==> src/rtl/quad_and_pkg.sv <==
`default_nettype none
// ============================================================================
// Module  : quad_and_pkg
// Purpose : Shared constants for the quad_and lane-wise AND block.
// Contents: QUAD_AND_WIDTH - default lane count used by quad_and.
// Revision: 1.0 - initial release
// ============================================================================
package quad_and_pkg;

    // Default lane count of quad_and.
    localparam int QUAD_AND_WIDTH = 4;

endpackage : quad_and_pkg
`default_nettype wire

==> src/rtl/quad_and_and_lane.sv <==
`default_nettype none
// ============================================================================
// Module  : and_lane
// Purpose : One bit lane of quad_and. Produces the combinational AND of its
//           two operand bits and keeps a registered copy of that result.
// Ports   : clk     - capture clock, rising edge
//           rst_n   - asynchronous active-low reset of the capture flop
//           a_i     - operand A bit
//           b_i     - operand B bit
//           en_i    - capture enable
//           y_o     - a_i & b_i, no clock latency
//           y_q_o   - last captured value of y_o
// Revision: 1.0 - initial release
// ============================================================================
module and_lane (
    input  logic clk,
    input  logic rst_n,
    input  logic a_i,
    input  logic b_i,
    input  logic en_i,
    output logic y_o,
    output logic y_q_o
);

    logic y_d;
    logic y_q;

    // The combinational path never looks at clk, rst_n or en_i.
    assign y_o = a_i & b_i;

    // Hold the stored value unless a capture is requested.
    always_comb begin
        y_d = y_q;
        if (en_i) begin
            y_d = y_o;
        end
    end

    always_ff @(posedge clk or negedge rst_n) begin
        if (!rst_n) begin
            y_q <= 1'b0;
        end else begin
            y_q <= y_d;
        end
    end

    assign y_q_o = y_q;

endmodule : and_lane
`default_nettype wire

==> src/rtl/quad_and.sv <==
`default_nettype none
// ============================================================================
// Module  : quad_and
// Purpose : WIDTH-lane bitwise AND with a combinational result, a zero flag,
//           and an enable-gated registered copy with a valid flag.
// Ports   : clk       - clock for the registered path, rising edge
//           rst_n     - asynchronous active-low reset of the registered path
//           a, b      - WIDTH-bit operands
//           en        - capture enable for y_q / y_q_valid
//           y         - a & b, combinational
//           y_q       - registered copy of y
//           y_q_valid - set by the first capture after reset
//           y_zero    - high when y is all zeros, combinational
// Revision: 1.0 - initial release
// ============================================================================
module quad_and
    import quad_and_pkg::*;
#(
    parameter int WIDTH = QUAD_AND_WIDTH
) (
    input  logic             clk,
    input  logic             rst_n,
    input  logic [WIDTH-1:0] a,
    input  logic [WIDTH-1:0] b,
    input  logic             en,
    output logic [WIDTH-1:0] y,
    output logic [WIDTH-1:0] y_q,
    output logic             y_q_valid,
    output logic             y_zero
);

    logic valid_d;
    logic valid_q;

    // Lanes are fully independent: each one sees only its own operand bits.
    generate
        for (genvar gi = 0; gi < WIDTH; gi++) begin : g_lane
            and_lane u_lane (
                .clk   (clk),
                .rst_n (rst_n),
                .a_i   (a[gi]),
                .b_i   (b[gi]),
                .en_i  (en),
                .y_o   (y[gi]),
                .y_q_o (y_q[gi])
            );
        end
    endgenerate

    assign y_zero = ~|y;

    // Once set by a capture, valid stays high until the next reset.
    always_comb begin
        valid_d = valid_q;
        if (en) begin
            valid_d = 1'b1;
        end
    end

    always_ff @(posedge clk or negedge rst_n) begin
        if (!rst_n) begin
            valid_q <= 1'b0;
        end else begin
            valid_q <= valid_d;
        end
    end

    assign y_q_valid = valid_q;

endmodule : quad_and
`default_nettype wire

==> config.mk <==
export PLATFORM = asap7
export DESIGN_NAME = quad_and
export DESIGN_NICKNAME = d
export VERILOG_FILES = /design/src/rtl/quad_and_pkg.sv /design/src/rtl/quad_and_and_lane.sv /design/src/rtl/quad_and.sv
export SDC_FILE = /design/constraint.sdc
export NUM_CORES = 1
export LEC_CHECK = 0
export ABC_AREA = 1
export BUFFER_PORTS_ARGS = -buffer_cell BUFx2_ASAP7_75t_R
export CORE_AREA = 1 1 5.1 5.3
export CORNER = TC
export DETAILED_ROUTE_END_ITERATION = 8
export DIE_AREA = 0 0 6.1 6.3
export PLACE_DENSITY_LB_ADDON = 0.25
export SYNTH_ARGS = -nofsm -noshare
export SYNTH_HDL_FRONTEND = slang
export SYNTH_SLANG_ARGS = --single-unit
==> constraint.sdc <==
# times in ps, capacitances in fF
create_clock -name clk -period 140 [get_ports clk]
set_input_delay 14 -clock clk [delete_from_list [all_inputs] [get_ports clk]]
set_output_delay 14 -clock clk [all_outputs]
set_load 0.5 [all_outputs]
==> run_results.csv <==
group,metric,value,unit
setup_path,crit_path_end_kind,"primary output",
floorplan,die_w,6.10,µm
setup_path,worstPathRequired,126,ps
power_and_ir_drop,p_comb_frac,0.339,
setup_path,r2r_start,"g_lane[3].u_lane.y_q_o$_DFFE_PN0P_",
timing,setup_viol,8,
run,cap_viol_max_count,0,
timing,worstMarginPinSlew,57.2,ps
setup_path,r2r_setup_slack,-5,ps
global_routing,grt_max_degree,10,
setup_path,path_cells,"INVx8 > BUFx6f",
timing,skew,0,ps
power_and_ir_drop,swShare,0.318,
yosys,synth.area.top_cells,"DFFASRHQNx1, NAND2x2, BUFx2, INVx8, OAI21x1",
clock_tree,cts_max_path_buffers,2,
place,dp_hpwl,73.3,µm
setup_path,crit_fanout,2,
clock_tree,path_clk_slew,12,ps
timing,finalCritPeriodShare,1.12,
yosys,synth.distinct_cells,10,
drt,dr.first_iter.drc_count,0,
yosys,synth_area_leader_cell,"DFFASRHQNx1",
power_and_ir_drop,p_clk_frac,0.353,
setup_path,crit_type,"flop to primary output",
drt,antenna_left,0,
timing,maxSlewHeadroom,0.821,
drt,avgViaCountPerCell,3.70,
place,dp_cells,86,
layout,final_util,0.538,
drt,drt-total-wl,80,µm
power_and_ir_drop,power.density,14400,nW/µm²
yosys,yosysWarnings,1,
drt,drcViolationCount,0,
timing,slew_violations,0,
place,pre_cts_ws,8.73,ps
layout,layout.nets,80,
drt,first_pass_iters,1,
power_and_ir_drop,power_frac_seq,0.307,
floorplan,row_count,15,
timing,worst_slack,-16.9,ps
timing,hold_ws,1.37,ps
drt,vias,363,
clock_tree,tritoncts,"built",
yosys,ys_seq_area_frac,0.346,
setup_path,slowest_stage,"DFFASRHQNx1",
setup_path,max_stage_delay,78,ps
yosys,synthFlopType,"DFFASRHQNx1",
hold_path,hold_class,"primary input to asynchronous set/reset pin",
clock_tree,clockRootBuffer,"BUFx2",
yosys,synthArstFlopShare,1.00,
yosys,ys_ff_latch,5,
setup_path,critPathLaunchType,"flop",
yosys,syn_avg_cell_area,0.137,µm²
timing,period_needed,157,ps
timing,hold_viol_final,0,
global_routing,grt_pass1_wl,139,µm
place,place_congestion,0.457,
power_and_ir_drop,switchingPower,0.0000404,W
global_routing,grt_pass1_vias,395,
clock_tree,htree_levels,1,
outcome,violations,"setup timing",
setup_path,crit_arrival,143,ps
layout,n_antenna_cell,0,
floorplan,ioPinCount,21,
yosys,syn-cell-area,5.48,µm²
place,port-buffer-count,20,
setup_path,rr_endpoint,"g_lane[3].u_lane.y_q_o$_DFFE_PN0P_",
layout,fill_cells,109,
floorplan,dieHeight,6.30,µm
drt,post_drt_wl_per_cell,0.816,µm
yosys,syn_inst,40,
layout,drive_gt1_frac,0.676,
power_and_ir_drop,intPower,0.0000868,W
timing,fmax,6370,MHz
clock_tree,cts_buffers,3,
outcome,outcome,"finished with violations",
layout,area_growth_syn_to_layout,60.9,%
timing,grt_setup_unrepaired,"yes",
clock_tree,clk_latency,35,ps
global_routing,grt.total_usage,0.0308,
yosys,synth.top_cell.area_share,0.346,
power_and_ir_drop,leakagePower,7.89,nW
power_and_ir_drop,ir_worst_vdd,4.17,mV
layout,layout.cells.non_filler,98,
floorplan,core-area,16.4,µm²
floorplan,start_util,0.334,
setup_path,r2r_cells,4,
yosys,synth_commonest_cells,"BUFx2, NAND2x2, DFFASRHQNx1, INVx1",
global_routing,overflow,0,
clock_tree,cts_sinks,5,
floorplan,die_area,38.4,µm²
-- power groups by stage --
| stage | combinational (W) | clock, W | sequential, W |
|---|---|---|---|
| 6_report | 0.0000432 | 0.0000450 | 0.0000391 |
| 5_1_grt | 0.0000455 | 0.0000477 | 0.0000392 |
| 4_1_cts | 0.0000423 | 0.0000457 | 0.0000391 |
| 3_5_place_dp | 0.0000329 | 0 | 0.0000397 |
| 3_3_place_gp | 0.0000326 | 0 | 0.0000396 |
| 2_1_floorplan | 0.0000227 | 0 | 0.0000396 |
-- per-stage QoR --
| stage | setup TNS [ps] | cell area, µm² | total power [W] |
|---|---|---|---|
| after floorplan | 0 | 5.66 | 0.0000623 |
| final | -79.6 | 8.82 | 0.000127 |
| after CTS | -86.1 | 8.60 | 0.000127 |
| after global placement | 0 | 7.41 | 0.0000722 |
| after global routing | -108 | 8.82 | 0.000132 |
| after detailed placement | 0 | 7.41 | 0.0000725 |
-- cell type report --
type                       count  area (µm²)  share of cell area
tap                           30       0.875              0.0992
clock buffer                   4       0.292              0.0331
multi-input combinational     16        2.04               0.231
tie                            5       0.219              0.0248
sequential                     5        1.90               0.215
timing repair buffer          28        2.58               0.293
inverter                      10       0.919               0.104
-- layer usage --
layer / routed length [µm] / global-route usage / part of all wire
M2: 25 / 0.0485 / 0.31
M3: 29 / 0.0439 / 0.36
M4: 12 / 0.0183 / 0.15
M5: 13 / 0.0468 / 0.16
M6: 0 / 0 / 0
M7: 0 / 0 / 0
-- worst max-delay path, delay by kind of cell, from the launching register on --
family / cells / cell delay, ps
buffers and inverters: 2 / 30
DFF: 1 / 78
-- state kept, by name, indices dropped and copies added (netlist names) --
signal,count
y_q_valid,1
g_lane.u_lane.y_q_o,4
-- logic make-up after synthesis --
family,count (synthesis),synth area share
and+or+nand+nor,12,0.287
DFF,5,0.346
AOI/OAI and AO/OA,4,0.0851
buffers and inverters,18,0.274
other,1,0.00798
-- how the worst max path moves through the flow --
stage	startpoint	end	cells past startpoint
final	g_lane[1].u_lane.y_q_o$_DFFE_PN0P_	y_q[1]	2
after global routing	g_lane[0].u_lane.y_q_o$_DFFE_PN0P_	y_q[0]	2
after CTS	g_lane[3].u_lane.y_q_o$_DFFE_PN0P_	y_q[3]	2
after detailed placement	g_lane[3].u_lane.y_q_o$_DFFE_PN0P_	g_lane[3].u_lane.y_q_o$_DFFE_PN0P_	3
after global placement	g_lane[0].u_lane.y_q_o$_DFFE_PN0P_	g_lane[0].u_lane.y_q_o$_DFFE_PN0P_	3
after floorplan	g_lane[0].u_lane.y_q_o$_DFFE_PN0P_	g_lane[0].u_lane.y_q_o$_DFFE_PN0P_	3
-- cells in the final DEF, fill, tap and decap left out --
master	netlist	routed
BUFx2	8	21
BUFx3	0	4
BUFx4f	0	1
BUFx6f	0	6
DFFASRHQNx1	5	5
INVx1	5	5
INVx6	1	1
INVx8	4	4
NAND2x1	3	3
NAND2x2	8	8
NOR2x2	1	1
OAI21x1	4	4
TIEHIx1	1	5
-- timing repair --
item	in CTS	in global routing
setup buffers	5	1
endpoints found under the setup margin	5	9
endpoints found under the hold margin	5	0
hold buffers	2	0
gates resized for setup	9	5
Note: power is estimated with default switching activity, not from simulation.
